$ cat config.mk
export PLATFORM = asap7
export DESIGN_NAME = line_fill_ctrl
export DESIGN_NICKNAME = d
export VERILOG_FILES = /design/src/rtl/line_fill_pkg.sv /design/src/rtl/line_fill_ctrl.sv
export SDC_FILE = /design/constraint.sdc
export NUM_CORES = 1
export LEC_CHECK = 0
export BUFFER_PORTS_ARGS = -buffer_cell BUFx2_ASAP7_75t_R
export CAP_MARGIN = 20
export CORE_MARGIN = 1
export CORE_UTILIZATION = 25
export CORNER = TC
export CTS_CLUSTER_DIAMETER = 30
export CTS_CLUSTER_SIZE = 8
export DETAILED_ROUTE_END_ITERATION = 16
export GPL_TIMING_DRIVEN = 0
export PLACE_DENSITY = 0.51
export SYNTH_ARGS = -nofsm -noshare
export SYNTH_HDL_FRONTEND = slang
export SYNTH_SLANG_ARGS = --single-unit
$ cat constraint.sdc
# times in ps, capacitances in fF
create_clock -name Clk -period 220 [get_ports Clk]
set_input_delay 44 -clock Clk [delete_from_list [all_inputs] [get_ports Clk]]
set_output_delay 44 -clock Clk [all_outputs]
set_load 2 [all_outputs]
$ cat src/rtl/line_fill_pkg.sv
// rtl/line_fill_pkg.sv - shared types and constants for the line fill controller
package line_fill_pkg;

  localparam int WORD_BYTES       = 4;
  localparam int LINE_WORDS       = 4;
  localparam int LINE_OFFSET_BITS = 4;

  typedef enum logic [2:0] {
    IDLE,
    REQ,
    WAIT,
    DRAIN,
    DONE
  } state_t;

endpackage

$ cat src/rtl/line_fill_ctrl.sv
// rtl/line_fill_ctrl.sv - fetches one aligned cache line word by word and feeds the line shift register
module line_fill_ctrl
  import line_fill_pkg::*;
#(
  parameter int LINE_WORDS = line_fill_pkg::LINE_WORDS,
  parameter int ADDR_W     = 32
) (
  input  logic              Clk,
  input  logic              Reset,
  input  logic              fill_req,
  input  logic [ADDR_W-1:0] fill_addr,
  output logic              fill_busy,
  output logic              fill_done,
  output logic              mem_req,
  output logic [ADDR_W-1:0] mem_addr,
  input  logic              mem_gnt,
  input  logic              mem_rvalid,
  input  logic [31:0]       mem_rdata,
  output logic              shift_in,
  output logic [31:0]       word_out
);

  localparam logic [ADDR_W-1:0] LINE_MASK = ADDR_W'((1 << LINE_OFFSET_BITS) - 1);
  localparam logic [1:0]        LAST_BEAT = 2'(LINE_WORDS - 1);

  state_t            state_q, state_d;
  logic [1:0]        beat_q, beat_d;
  logic [ADDR_W-1:0] base_q, base_d;
  logic              beat_complete;
  logic              shift_q;
  logic [31:0]       word_q;

  // State, beat counter and line base register
  always_ff @(posedge Clk) begin
    if (!Reset) begin
      state_q <= IDLE;
      beat_q  <= '0;
      base_q  <= '0;
    end else begin
      state_q <= state_d;
      beat_q  <= beat_d;
      base_q  <= base_d;
    end
  end

  // Next-state logic; a grant with same-cycle rvalid completes the beat without visiting WAIT
  always_comb begin
    state_d       = state_q;
    beat_d        = beat_q;
    base_d        = base_q;
    beat_complete = 1'b0;
    unique case (state_q)
      IDLE: begin
        if (fill_req) begin
          base_d  = fill_addr & ~LINE_MASK;
          beat_d  = '0;
          state_d = REQ;
        end
      end
      REQ: begin
        if (mem_gnt && mem_rvalid) begin
          beat_complete = 1'b1;
          if (beat_q == LAST_BEAT) begin
            state_d = DRAIN;
          end else begin
            beat_d = beat_q + 2'd1;
          end
        end else if (mem_gnt) begin
          state_d = WAIT;
        end
      end
      WAIT: begin
        if (mem_rvalid) begin
          beat_complete = 1'b1;
          if (beat_q == LAST_BEAT) begin
            state_d = DRAIN;
          end else begin
            beat_d  = beat_q + 2'd1;
            state_d = REQ;
          end
        end
      end
      DRAIN:   state_d = DONE;
      DONE:    state_d = IDLE;
      default: state_d = IDLE;
    endcase
  end

  // Registered shift strobe and data; word_out keeps the last captured word between pulses
  always_ff @(posedge Clk) begin
    if (!Reset) begin
      shift_q <= 1'b0;
      word_q  <= '0;
    end else begin
      shift_q <= beat_complete;
      if (beat_complete) begin
        word_q <= mem_rdata;
      end
    end
  end

  assign fill_busy = (state_q != IDLE);
  assign fill_done = (state_q == DONE);
  assign mem_req   = (state_q == REQ);
  assign mem_addr  = (state_q == REQ) ? base_q + ADDR_W'(beat_q) * ADDR_W'(WORD_BYTES) : '0;
  assign shift_in  = shift_q;
  assign word_out  = word_q;

endmodule

## Word-level counts from Yosys, hierarchy flattened

Index checks and enable logic that the tools add are counted.

| storage, ports and cells | value |
|---|---|
| bits in registers | 66 |
| logic and storage cells | 40 |

| cells by class | value |
|---|---|
| add/sub/neg operators | 2 |
| equality and inequality tests | 10 |
| multiplexer cells | 16 |
| reduce and logical (&&, ||, !) cells | 7 |

Operators by type and width:

| kind | number |
|---|---|
| $add A32 B4 Y32 | 1 |
| $mux W32 | 1 |
| $mux W3 | 5 |
| $pmux W3 S4 | 1 |
| $mux W2 | 5 |
| $reduce_and A4 Y1 | 2 |
| $eq A3 B2 Y1 const B | 2 |
| $pmux W2 S3 | 1 |
| $reduce_bool A3 Y1 | 2 |
| $ne A2 B2 Y1 const B | 2 |
| $eq A3 B1 Y1 const B | 1 |
| $eq A3 B3 Y1 const B | 1 |
| $logic_not A3 Y1 | 1 |
| $ne A3 B1 Y1 const B | 1 |
| $ne A3 B2 Y1 const B | 1 |
| $add A2 B1 Y2 const B | 1 |
| $eq A2 B2 Y1 const B | 1 |
| $mux W1 | 2 |
| $ne A2 B1 Y1 const B | 1 |
| $pmux W1 S2 | 1 |
| $reduce_and A2 Y1 | 1 |
| $logic_and A1 B1 Y1 | 1 |

## Depth between registers and ports, before layout

Gate-level depths: netlist of run 1.

| logic depth | value |
|---|---|
| depth in word-level cells | 4 |
| gate-level depth with buffers | 7 |

## Worst setup path after synthesis of run 1

No wires, ideal clock.

| timing path | value |
|---|---|
| path kind | register to output |
| from | reg state_q[1] |
| to | out mem_addr[10] |
| arrival time | 197.8 ps |
| path slack | -21.8 ps |
| stages on the path, launching flop included | 7 |
| buffers on the path | 3 |
| cells stage by stage | DFFHQNx1 -> BUFx6f -> INVx5 -> OR3x1 -> BUFx2 -> BUFx2 -> NOR2x1 |

| between the ends | value |
|---|---|
| word-level cells in the longest chain between the ends | 2 |

Ends and longest elaborated chain:

| item | RTL line | text |
|---|---|---|
| from (decl) | line_fill_ctrl.sv:26 | `state_t state_q, state_d;` |
| from (signal assigned) | line_fill_ctrl.sv:40 | `state_q <= state_d;` |
| $eq A3 B1 Y1 | line_fill_ctrl.sv:105 | `assign mem_addr = (state_q == REQ) ? base_q + ADDR_W'(beat_q) * ADDR_W'(WORD_BYTES) : '0;` |
| $mux W32 | line_fill_ctrl.sv:105 |  |
| to (decl) | line_fill_ctrl.sv:15 | `output logic [ADDR_W-1:0] mem_addr,` |

No other way between the ends.

## Worst setup path in the final report of run 1

| timing path | value |
|---|---|
| from | reg state_q[1] |
| to | out mem_addr[31] |

The elaborated chain is that of the path after synthesis.

==> results of run 1 <==
[power by group]
group | switching [uW] | total, uW | internal [uW]
registers | 42.8 | 494 | 451
clock network | 132 | 298 | 166
logic | 233 | 549 | 316
total | 408 | 1340 | 933
[timing repair]
action                     CTS  global route
pin swaps                    2             8
gates cloned                 6             5
setup buffers               12            12
gates resized for setup     83            57
setup endpoints to repair   92            97
[final timing paths]
check	cells after the start	to	from
max reg2reg	9	word_out[16]$_SDFFE_PN0P_	state_q[1]$_SDFFE_PN0P_
max	7	mem_addr[31]	state_q[1]$_SDFFE_PN0P_
min	2	base_q[19]$_SDFFE_PN0P_	fill_addr[19]
min reg2reg	2	word_out[5]$_SDFFE_PN0P_	word_out[5]$_SDFFE_PN0P_
[through the flow]
stage	setup WS [ps]	cells	cell area, um2	TNS (ps)	total power (uW)
2_1_floorplan	-14.3	325	44.0	-537	814
3_3_place_gp	-38.4	548	56.2	-2354	911
3_5_place_dp	-39.0	548	56.2	-2368	912
4_1_cts	-91.2	582	62.8	-5446	1290
5_1_grt	-99.4	595	66.4	-6492	1390
6_report	-86.6	595	66.4	-5474	1340
[cells by family after synthesis]
| logic type | after synthesis | synth area share (%) |
|---|---|---|
| AOI/OAI and AO/OA | 69 | 18.6 |
| xor gates and xnor gates | 1 | 0.379 |
| buffers and inverters | 71 | 11.2 |
| DFF | 66 | 45.4 |
| other | 1 | 0.103 |
| and+or+nand+nor | 116 | 24.3 |
[final cells by class]
cell class | count | area, um2
multi-input cells | 186 | 20.3
well taps | 94 | 2.74
fillers | 801 | 98.1
plain buffers | 25 | 3.40
clock inverters | 2 | 0.146
flip-flops and latches | 66 | 19.2
tie cells | 2 | 0.0875
inverters | 43 | 2.11
repair buffers | 163 | 16.5
clock buffers | 14 | 1.91
[state kept, by name, summed over array words and instances, names as in the netlist]
register  cells
base_q       28
beat_q        2
shift_in      1
state_q       3
word_out     32
[layout by cell type, fill, tap and decap left out, drive strengths merged]
cell type	n
AND2	5
AND3	5
AND4	4
AND5	1
AO21	5
AOI21	1
BUF	202
DFFHQN	66
INV	45
NAND2	33
NOR2	32
OA21	1
OA211	60
OAI21	2
OR2	33
OR3	3
TIELO	2
XOR2	1
[layer usage]
layer / vias up / part of all wire, % / global-route usage [%]
M1: 1393 / - / -
M2: 1759 / 42 / 13.6
M3: 219 / 41 / 9.96
M4: 58 / 12 / 3.86
M5: 0 / 4.6 / 2.77
M6: 0 / 0 / 0
M7: - / 0 / 0
[synth_stat cells]
library cell	number	area, um2
INVx2_ASAP7_75t_R	1	0.0583
BUFx6f_ASAP7_75t_R	5	0.729
AO21x1_ASAP7_75t_R	5	0.437
BUFx2_ASAP7_75t_R	15	1.09
INVx1_ASAP7_75t_R	40	1.75
XOR2x2_ASAP7_75t_R	1	0.160
OAI21x1_ASAP7_75t_R	2	0.233
AND5x1_ASAP7_75t_R	1	0.117
NAND2x1_ASAP7_75t_R	33	2.89
OA21x2_ASAP7_75t_R	1	0.102
AND2x4_ASAP7_75t_R	1	0.146
OR3x1_ASAP7_75t_R	3	0.262
INVx6_ASAP7_75t_R	1	0.117
NOR2x1_ASAP7_75t_R	32	2.80
DFFHQNx1_ASAP7_75t_R	66	19.2
OA211x2_ASAP7_75t_R	60	7.00
BUFx3_ASAP7_75t_R	7	0.612
AND2x2_ASAP7_75t_R	4	0.350
TIELOx1_ASAP7_75t_R	1	0.0437
OR2x2_ASAP7_75t_R	33	2.89
AND3x1_ASAP7_75t_R	5	0.437
INVx5_ASAP7_75t_R	1	0.102
AOI21x1_ASAP7_75t_R	1	0.117
AND4x1_ASAP7_75t_R	4	0.408
BUFx12f_ASAP7_75t_R	1	0.262
==> Implementation_results.wiki, run 1 <==
{| class="wikitable"
! Metric !! Value
|-
| Pin count of the biggest net entering global routing || 12
|-
| Final Max Slew Viols || 0
|-
| Tmin final || 307 ps
|-
| Vias in the first global route || 3352
|-
| Detail-routed via count per cell || 5.76
|-
| Unrepaired setup endpoints after global routing || yes
|-
| Layout area overhead || 56.8%
|-
| Yosys synthesis warning count || 1
|-
| Final Wtd Congestion || 0.537
|-
| Kind of end point of the critical path || output port
|-
| Most repeated library cell on the critical path || BUFx6f_ASAP7_75t_R
|-
| CTS tree || built
|-
| Worst path buffer plus inverter count || 5
|-
| Final worst-path cycle share || 139%
|-
| Maximum clock frequency || 3.26 GHz
|-
| Outcome || finished, violations left
|-
| Worst setup margin || -86.6 ps
|-
| Setup clock skew after layout || 3.66 ps
|-
| Routed M4 length || 140 um
|-
| Number of clock sinks seen by CTS || 66
|-
| Via count of the routed design || 3429
|-
| Count of different cell masters after synthesis || 25
|-
| Ant diodes || 0
|-
| Power density over the cells || 20200 mW/mm2
|-
| Final-layout worst hold slack || 11.0 ps
|-
| I/O pin count || 137
|-
| Detailed placement HPWL || 793 um
|-
| Final Hold Fails || 0
|-
| Width of the die || 15.0 um
|-
| Routed WL || 1130 um
|-
| Antenna Nets Post-Route || 0
|-
| Worst path required time || 176 ps
|-
| Buffers on Ports || 129
|-
| Worst-skew pair later-pin latency || 62 ps
|-
| Synthesized area || 42.4 um2
|-
| Share of synthesized area occupied by flip-flops and latches || 45.4%
|-
| Crit-path leading delay family || buffers and inverters
|-
| Clock root buffer || BUFx4_ASAP7_75t_R
|-
| Final setup viols || 98
|-
| Critical path cell sequence || BUFx6f -> INVx5 -> OR3x1 -> BUFx6f -> BUFx12f -> NOR2x2 -> BUFx6f
|-
| Total routing resource utilization after global routing || 6.06%
|-
| Die Y || 15.0 um
|-
| Largest fanout of any net on the critical path || 8
|-
| First-pass GRT wire length || 1720 um
|-
| Leakage power || 0.0736 uW
|-
| Type of the worst min-delay path || primary input to flop
|-
| Relative slew slack || 80.8%
|-
| Mean instance size in the synthesized netlist || 0.131 um2
|-
| Actual transition at the worst max-transition pin || 61.5 ps
|-
| Area of the core region || 164 um2
|-
| Violation count after the first detailed-routing iteration || 37
|-
| DRT M2 WL || 476 um
|-
| M3 WL post-DR || 461 um
|-
| Die Outline Area || 225 um2
|-
| CP max stage cell || DFFHQNx1_ASAP7_75t_R
|-
| Max IR drop VDD || 0.00430 V
|-
| H-tree lvl count || 3
|-
| CP startpoint kind || flop
|-
| Number of max-capacitance violations reported || 0
|-
| Number of buffers inserted during clock tree synthesis || 9
|-
| Post-layout net count || 565
|-
| Category of the most critical setup path || flop to output port
|-
| Detail-routed net length per standard cell || 1.90 um
|-
| Data arrival, critical path || 263 ps
|-
| Clock-pin transition on the worst setup and hold timing paths || 23 ps
|-
| Final global-route overflow total || 0
|-
| Reg-to-reg slack, setup || -57 ps
|-
| Failing checks || setup timing
|-
| Gate count after technology mapping || 324
|-
| Starting density of the core || 25.8%
|-
| Total of flip-flops plus latches after synthesis || 66
|-
| Largest stage delay on the critical path || 56 ps
|-
| Post-cts hold buffer count || 0
|-
| Number of buffers on the longest clock path || 2
|-
| Core Util, Final || 40.4%
|-
| Standard-cell rows || 47
|-
| Number of design rule violations left after detail routing || 0
|-
| First-pass iteration count of the detailed router || 2
|-
| Share of final-layout standard cells stronger than drive strength 1 || 67.9%
|}
No activity file was read; power rests on OpenSTA's default activity.
==> run 2, diff against run 1 <==
--- a/config.mk
+++ b/config.mk
@@ -14,7 +14,7 @@
 export CTS_CLUSTER_SIZE = 8
 export DETAILED_ROUTE_END_ITERATION = 16
 export GPL_TIMING_DRIVEN = 0
-export PLACE_DENSITY = 0.51
+export PLACE_DENSITY = 0.49
 export SYNTH_ARGS = -nofsm -noshare
 export SYNTH_HDL_FRONTEND = slang
 export SYNTH_SLANG_ARGS = --single-unit
==> constraint.sdc (replaced) <==
# times in ps, capacitances in fF
create_clock -name Clk -period 390 [get_ports Clk]
set_input_delay 78 -clock Clk [delete_from_list [all_inputs] [get_ports Clk]]
set_output_delay 78 -clock Clk [all_outputs]
set_load 2 [all_outputs]
==> run 2 against run 1 <==
The flow now finishes without violations; final area shrank 16%; sequential share of layout area grew 5.4 points; final cell count fell by 5.2%; register-to-register slack improved by 190 ps; sequential cell count stayed put; setup slack improved by 100 ps; hold slack gained 34 ps; critical endpoint is now mem_addr[12]; largest power group is now sequential cells; highest routed layer unchanged.
==> Implementation_results.wiki, run 2 (synthesis results as in run 1) <==
{| class="wikitable"
! Metric !! Value
|-
| Pin count of the biggest net entering global routing || 11
|-
| Worst path required time || 312 ps
|-
| First-pass iteration count of the detailed router || 4
|-
| Final worst-path cycle share || 95.5%
|-
| Final-layout worst hold slack || 44.7 ps
|-
| Worst path buffer plus inverter count || 5
|-
| Width of the die || 15.0 um
|-
| Unrepaired setup endpoints after global routing || no
|-
| Kind of end point of the critical path || output port
|-
| Actual transition at the worst max-transition pin || 70.5 ps
|-
| Max IR drop VDD || 0.00211 V
|-
| Post-cts hold buffer count || 0
|-
| CTS tree || built
|-
| Largest stage delay on the critical path || 56 ps
|-
| Leakage power || 0.0525 uW
|-
| Outcome || complete, no violations
|-
| Number of cells traversed by the worst hold path || 2
|-
| Post-Layout Cell Count || 564
|-
| Data arrival, critical path || 295 ps
|-
| Cell total after placement || 548
|-
| Critical path cell sequence || BUFx6f -> INVx5 -> OR3x1 -> BUFx2 -> BUFx2 -> NOR2x1 -> BUFx2
|-
| Number of buffers inserted during clock tree synthesis || 9
|-
| Area of the core region || 164 um2
|-
| Starting density of the core || 25.8%
|-
| Violation count after the first detailed-routing iteration || 65
|-
| Layout area overhead || 32.3%
|-
| Category of the most critical setup path || flop to output port
|-
| Largest fanout of any net on the critical path || 10
|-
| # fillers || 865
|-
| Number of max-capacitance violations reported || 0
|-
| Cell depth of the worst setup path || 7
|-
| Antenna Nets Post-Route || 0
|-
| Most frequent cells in the layout || 147 x BUFx2_ASAP7_75t_R, 66 x DFFHQNx1_ASAP7_75t_R, 60 x OA211x2_ASAP7_75t_R, 40 x INVx1_ASAP7_75t_R
|-
| Commonest non-fill, non-tap cell in the layout || BUFx2_ASAP7_75t_R
|-
| Post_cts resized || 0
|-
| Die Outline Area || 225 um2
|-
| Setup clock skew after layout || 3.00 ps
|-
| CP startpoint kind || flop
|-
| Buffers on Ports || 129
|-
| Relative slew slack || 78.0%
|-
| Type of the worst min-delay path || primary input to flop
|-
| Flip-flop count of the largest register after layout || 32
|-
| Setup TNS || 0 ps
|-
| I/O pin count || 137
|-
| Cells on worst reg2reg path || 7
|-
| Post-CTS setup-driven buffer insertion count || 0
|-
| Power density over the cells || 10900 mW/mm2
|-
| Share of final-layout standard cells stronger than drive strength 1 || 58.7%
|-
| Final Total Pwr || 611 uW
|-
| Number of clock sinks seen by CTS || 66
|-
| Final Hold Fails || 0
|-
| Number of buffers on the longest clock path || 2
|-
| CP max stage cell || DFFHQNx1_ASAP7_75t_R
|-
| Most repeated library cell on the critical path || BUFx2_ASAP7_75t_R
|-
| Worst setup margin || 17.4 ps
|-
| Routed WL || 1030 um
|-
| Standard-cell rows || 47
|-
| Routed M4 length || 158 um
|-
| Final Wtd Congestion || 0.540
|-
| Crit-path leading delay family || buffers and inverters
|-
| Maximum clock frequency || 2.68 GHz
|-
| Number of design rule violations left after detail routing || 0
|-
| Clock root buffer || BUFx4_ASAP7_75t_R
|-
| Worst slack, placed || 78.8 ps
|-
| Total routing resource utilization after global routing || 5.58%
|-
| Worst-skew pair later-pin latency || 61 ps
|-
| Tmin final || 373 ps
|-
| M3 WL post-DR || 376 um
|-
| First-pass GRT wire length || 1590 um
|-
| Final setup viols || 0
|-
| Post-layout net count || 534
|-
| Ant diodes || 0
|-
| Vias in the first global route || 3109
|-
| Detail-routed net length per standard cell || 1.83 um
|-
| H-tree lvl count || 3
|-
| Detailed placement HPWL || 791 um
|-
| Die Y || 15.0 um
|-
| Via count of the routed design || 3213
|-
| DRT M2 WL || 457 um
|-
| Final Max Slew Viols || 0
|-
| Final global-route overflow total || 0
|-
| Detail-routed via count per cell || 5.70
|-
| Clock-pin transition on the worst setup and hold timing paths || 23 ps
|}
==> run 2: cell types whose count changed in the layout (fill, tap and decap cells not counted), sizes merged <==
cell,before,now
BUF,202,171
==> run 2: metal layers <==
metal | GRT usage [%] | part of all wire, %
M5 | 1.86 | 4.0
M7 | 0 | 0
M4 | 4.84 | 15
M2 | 12.9 | 44
M3 | 8.32 | 36
M6 | 0 | 0
==> run 2: final timing paths <==
| check | endpoint | slack, ps | start |
|---|---|---|---|
| hold reg to reg | word_out[24]$_SDFFE_PN0P_ | 76 | word_out[24]$_SDFFE_PN0P_ |
| hold / removal | base_q[4]$_SDFFE_PN0P_ | 45 | fill_addr[4] |
| setup / recovery | mem_addr[12] | 17 | state_q[1]$_SDFFE_PN0P_ |
| setup reg to reg | word_out[30]$_SDFFE_PN0P_ | 135 | state_q[0]$_SDFFE_PN0P_ |
==> run 2: where the power goes <==
| part | switching (uW) | internal (uW) |
|---|---|---|
| Sequential | 18.6 | 255 |
| Clock | 70.2 | 58.0 |
| Combinational | 104 | 106 |
==> run 2: per-stage QoR <==
step | utilization, % | area [um2]
after floorplan | - | 42.4
after detailed placement | 33.2 | 54.5
after global placement | 33.2 | 54.5
after global routing | 34.1 | 56.0
after CTS | 34.1 | 56.0
final | 34.1 | 56.0
==> run 2: layout make-up <==
type,count,area [um2],share of cell area [%]
Tap cell,94,2.74,4.89
Timing Repair Buffer,129,9.40,16.8
Tie cell,2,0.0875,0.156
Clock buffer,14,1.33,2.37
Multi-Input combinational cell,186,18.3,32.7
Sequential cell,66,19.2,34.3
Clock inverter,2,0.146,0.260
Buffer,28,2.71,4.84
Inverter,43,2.03,3.62
==> run 3, diff against run 2 <==
--- a/config.mk
+++ b/config.mk
@@ -5,6 +5,7 @@
 export SDC_FILE = /design/constraint.sdc
 export NUM_CORES = 1
 export LEC_CHECK = 0
+export ABC_AREA = 1
 export BUFFER_PORTS_ARGS = -buffer_cell BUFx2_ASAP7_75t_R
 export CAP_MARGIN = 20
 export CORE_MARGIN = 1
==> run 3 against run 2 <==
Critical endpoint is now mem_addr[31]; via count is 4.6% higher; core utilization is 0.31 points lower; sequential share of layout area is 2.2 points lower; final area is 6.7% higher; clock skew is 0.11 ps lower; largest cell class is now multi-input combinational cells; area after synthesis is 6.5% higher.
==> Implementation_results.wiki, run 3 <==
{| class="wikitable"
! Metric !! Value
|-
| Outcome || complete, no violations
|-
| Post-cts hold buffer count || 0
|-
| Share of the synthesized netlist area taken by xor and xnor gates || 0%
|-
| Critical path cell sequence || INVx2 -> NAND3x2 -> BUFx3 -> NOR2x1 -> BUFx2
|-
| Async SR Flop Fraction || 0%
|-
| Largest stage delay on the critical path || 76 ps
|-
| Kind of end point of the critical path || output port
|-
| Most frequently used cell type in the post-synthesis netlist || INVx1_ASAP7_75t_R
|-
| Leakage power || 0.0530 uW
|-
| Worst slack, placed || 80.5 ps
|-
| Worst Hold Endpoint || base_q[17]$_SDFFE_PN0P_
|-
| Die Outline Area || 238 um2
|-
| Library cell occupying the most area in the post-synthesis netlist || DFFHQNx1_ASAP7_75t_R
|-
| Core Util, Final || 33.8%
|-
| Post-synthesis compound-gate area fraction || 25.6%
|-
| Share of synthesized area occupied by flip-flops and latches || 42.7%
|-
| Final Total Pwr || 714 uW
|-
| Worst path required time || 312 ps
|-
| Setup TNS || 0 ps
|-
| Die Y || 15.4 um
|-
| Final Hold Fails || 0
|-
| First-pass GRT wire length || 1680 um
|-
| Final worst-path cycle share || 94.0%
|-
| Share of synthesized cell area in full adder, half adder and majority cells || 0%
|-
| Reg-to-reg slack, setup || 109 ps
|-
| Cells on worst reg2reg path || 9
|-
| Total of flip-flops plus latches after synthesis || 66
|-
| Hold path startpoint || fill_addr[17]
|-
| First-pass iteration count of the detailed router || 4
|-
| Final Max Slew Viols || 0
|-
| Share of final-layout standard cells stronger than drive strength 1 || 47.5%
|-
| Final global-route overflow total || 0
|-
| Standard-cell rows || 49
|-
| Post-layout net count || 569
|-
| Post_cts resized || 0
|-
| Commonest non-fill, non-tap cell in the layout || BUFx2_ASAP7_75t_R
|-
| Detail-routed net length per standard cell || 1.75 um
|-
| Most instantiated flip-flop cell in the synthesis netlist || DFFHQNx1_ASAP7_75t_R
|-
| Mean instance size in the synthesized netlist || 0.126 um2
|-
| Unrepaired setup endpoints after global routing || no
|-
| Gate count after technology mapping || 358
|-
| Final Wtd Congestion || 0.517
|-
| Area of the core region || 177 um2
|-
| Violation count after the first detailed-routing iteration || 38
|-
| Number of clock sinks seen by CTS || 66
|-
| Worst path buffer plus inverter count || 3
|-
| Most frequent cells in the layout || 140 x BUFx2_ASAP7_75t_R, 75 x INVx1_ASAP7_75t_R, 66 x DFFHQNx1_ASAP7_75t_R, 37 x AOI21x1_ASAP7_75t_R, 36 x NAND2x1_ASAP7_75t_R
|-
| CP startpoint kind || flop
|-
| Cell depth of the worst setup path || 5
|-
| Worst-skew pair later-pin latency || 62 ps
|-
| H-tree lvl count || 3
|-
| Layout area overhead || 32.6%
|-
| Width of the die || 15.4 um
|-
| Number of design rule violations left after detail routing || 0
|-
| Total routing resource utilization after global routing || 5.57%
|-
| Worst setup margin || 23.4 ps
|-
| Detail-routed via count per cell || 5.57
|-
| Ant diodes || 0
|-
| CP max stage cell || DFFHQNx1_ASAP7_75t_R
|-
| Antenna Nets Post-Route || 0
|-
| Buffers on Ports || 130
|-
| Setup clock skew after layout || 2.89 ps
|-
| Ranking of synthesized cells by instance count || 75 x INVx1_ASAP7_75t_R, 66 x DFFHQNx1_ASAP7_75t_R, 37 x AOI21x1_ASAP7_75t_R
|-
| Post-CTS setup-driven buffer insertion count || 0
|-
| Critical register-to-register path endpoint || word_out[16]$_SDFFE_PN0P_
|-
| Crit-path leading delay family || buffers and inverters
|-
| Storage cell area || 19.2 um2
|-
| Count of different cell masters after synthesis || 25
|-
| Type of the worst min-delay path || primary input to flop
|-
| Largest fanout of any net on the critical path || 10
|-
| Largest family of logic cells by synthesized area || compound AO/OA/AOI/OAI gates
|-
| RR Startpoint || state_q[0]$_SDFFE_PN0P_
|-
| Pin count of the biggest net entering global routing || 12
|-
| Clock root buffer || BUFx4_ASAP7_75t_R
|-
| Tmin final || 367 ps
|-
| Number of cells traversed by the worst hold path || 2
|-
| Simple-gate portion of the synthesized area || 18.2%
|-
| Detailed placement HPWL || 834 um
|-
| Data arrival, critical path || 289 ps
|-
| Actual transition at the worst max-transition pin || 77.4 ps
|-
| Clock-pin transition on the worst setup and hold timing paths || 23 ps
|-
| Starting density of the core || 25.5%
|-
| Post-Layout Cell Count || 603
|-
| Yosys synthesis warning count || 1
|-
| Biggest area contributors in the synthesized netlist || DFFHQNx1_ASAP7_75t_R 43%, AOI21x1_ASAP7_75t_R 9.6%, INVx1_ASAP7_75t_R 7.3%
|-
| Maximum clock frequency || 2.73 GHz
|-
| Max IR drop VDD || 0.00240 V
|-
| Synthesized area || 45.1 um2
|-
| Number of max-capacitance violations reported || 0
|-
| CTS tree || built
|-
| Flip-flop count of the largest register after layout || 32
|-
| Cell total after placement || 587
|-
| Share of the synthesized area in the top cell type || 42.7%
|-
| Via count of the routed design || 3360
|-
| Relative slew slack || 75.8%
|-
| Number of buffers on the longest clock path || 2
|-
| Area occupied by multi-input gates || 19.8 um2
|-
| Category of the most critical setup path || flop to output port
|-
| Vias in the first global route || 3433
|-
| Number of buffers inserted during clock tree synthesis || 9
|-
| Final setup viols || 0
|-
| # fillers || 934
|-
| I/O pin count || 137
|-
| Routed WL || 1050 um
|-
| Power density over the cells || 11900 mW/mm2
|}
==> run 3: changes by cell type in the layout (fill, tap and decap cells not counted), moves of 4 or more <==
cell | previous run | this run
AND3x1_ASAP7_75t_R | 5 | 1
AOI21x1_ASAP7_75t_R | 1 | 37
BUFx2_ASAP7_75t_R | 147 | 140
INVx1_ASAP7_75t_R | 40 | 75
OA211x2_ASAP7_75t_R | 60 | 28
OA21x2_ASAP7_75t_R | 1 | 32
OR2x2_ASAP7_75t_R | 33 | 0
==> run 3: through the flow <==
step                instance area (um2)  hold slack (ps)
finish                             59.8             43.8
global route                       59.8             38.7
CTS                                59.8             41.0
detailed placement                 57.5             60.9
global placement                   57.5             60.4
floorplan                          45.2             58.5
==> run 3: worst max-delay path by stage <==
stage,slack (ps),startpoint,end
3_5_place_dp,81,state_q[0]$_SDFFE_PN0P_,mem_addr[29]
4_1_cts,8,state_q[0]$_SDFFE_PN0P_,mem_addr[11]
6_report,23,state_q[0]$_SDFFE_PN0P_,mem_addr[31]
3_3_place_gp,81,state_q[0]$_SDFFE_PN0P_,mem_addr[29]
5_1_grt,5,state_q[0]$_SDFFE_PN0P_,mem_addr[31]
2_1_floorplan,118,state_q[0]$_SDFFE_PN0P_,mem_addr[10]
==> run 3: worst register-to-register path, delay by kind of cell (launching register included) <==
family / cells / stage delay [ps]
flops: 1 / 76
compound gates: 2 / 39
simple gates: 3 / 70
buf+inv: 4 / 85
==> run 3: power by group <==
group	total (uW)	switching (uW)	internal (uW)	leakage (uW)
combinational	245	134	111	0.0352
clock	184	74.8	109	0.00306
sequential	285	21.7	263	0.0148
==> run 3: layout make-up <==
| type | count | area share [%] |
|---|---|---|
| Multi-Input combinational cell | 188 | 33.0 |
| Sequential cell | 66 | 32.2 |
| Timing Repair Buffer | 130 | 15.8 |
| Inverter | 78 | 5.78 |
| Tap cell | 98 | 4.78 |
| Buffer | 25 | 4.44 |
| Clock buffer | 15 | 3.68 |
| Tie cell | 2 | 0.146 |
| Clock inverter | 1 | 0.122 |
==> run 3: kinds of logic (layout without fill, tap and decap cells) <==
group                  after synthesis  in the layout
AO/OA/AOI/OAI                      103            103
buffers and inverters              103            249
AND/OR/NAND/NOR                     85             85
flip-flops                          66             66
other                                1              2
==> run 3: layer usage <==
layer / wire length (um) / vias up / track usage (%)
M6: 0 / 0 / 0
M2: 404 / 1668 / 11.5
M3: 465 / 185 / 10.0
M5: 105 / 0 / 3.91
M7: 0 / - / 0
M1: - / 1396 / -
M4: 78 / 111 / 2.15
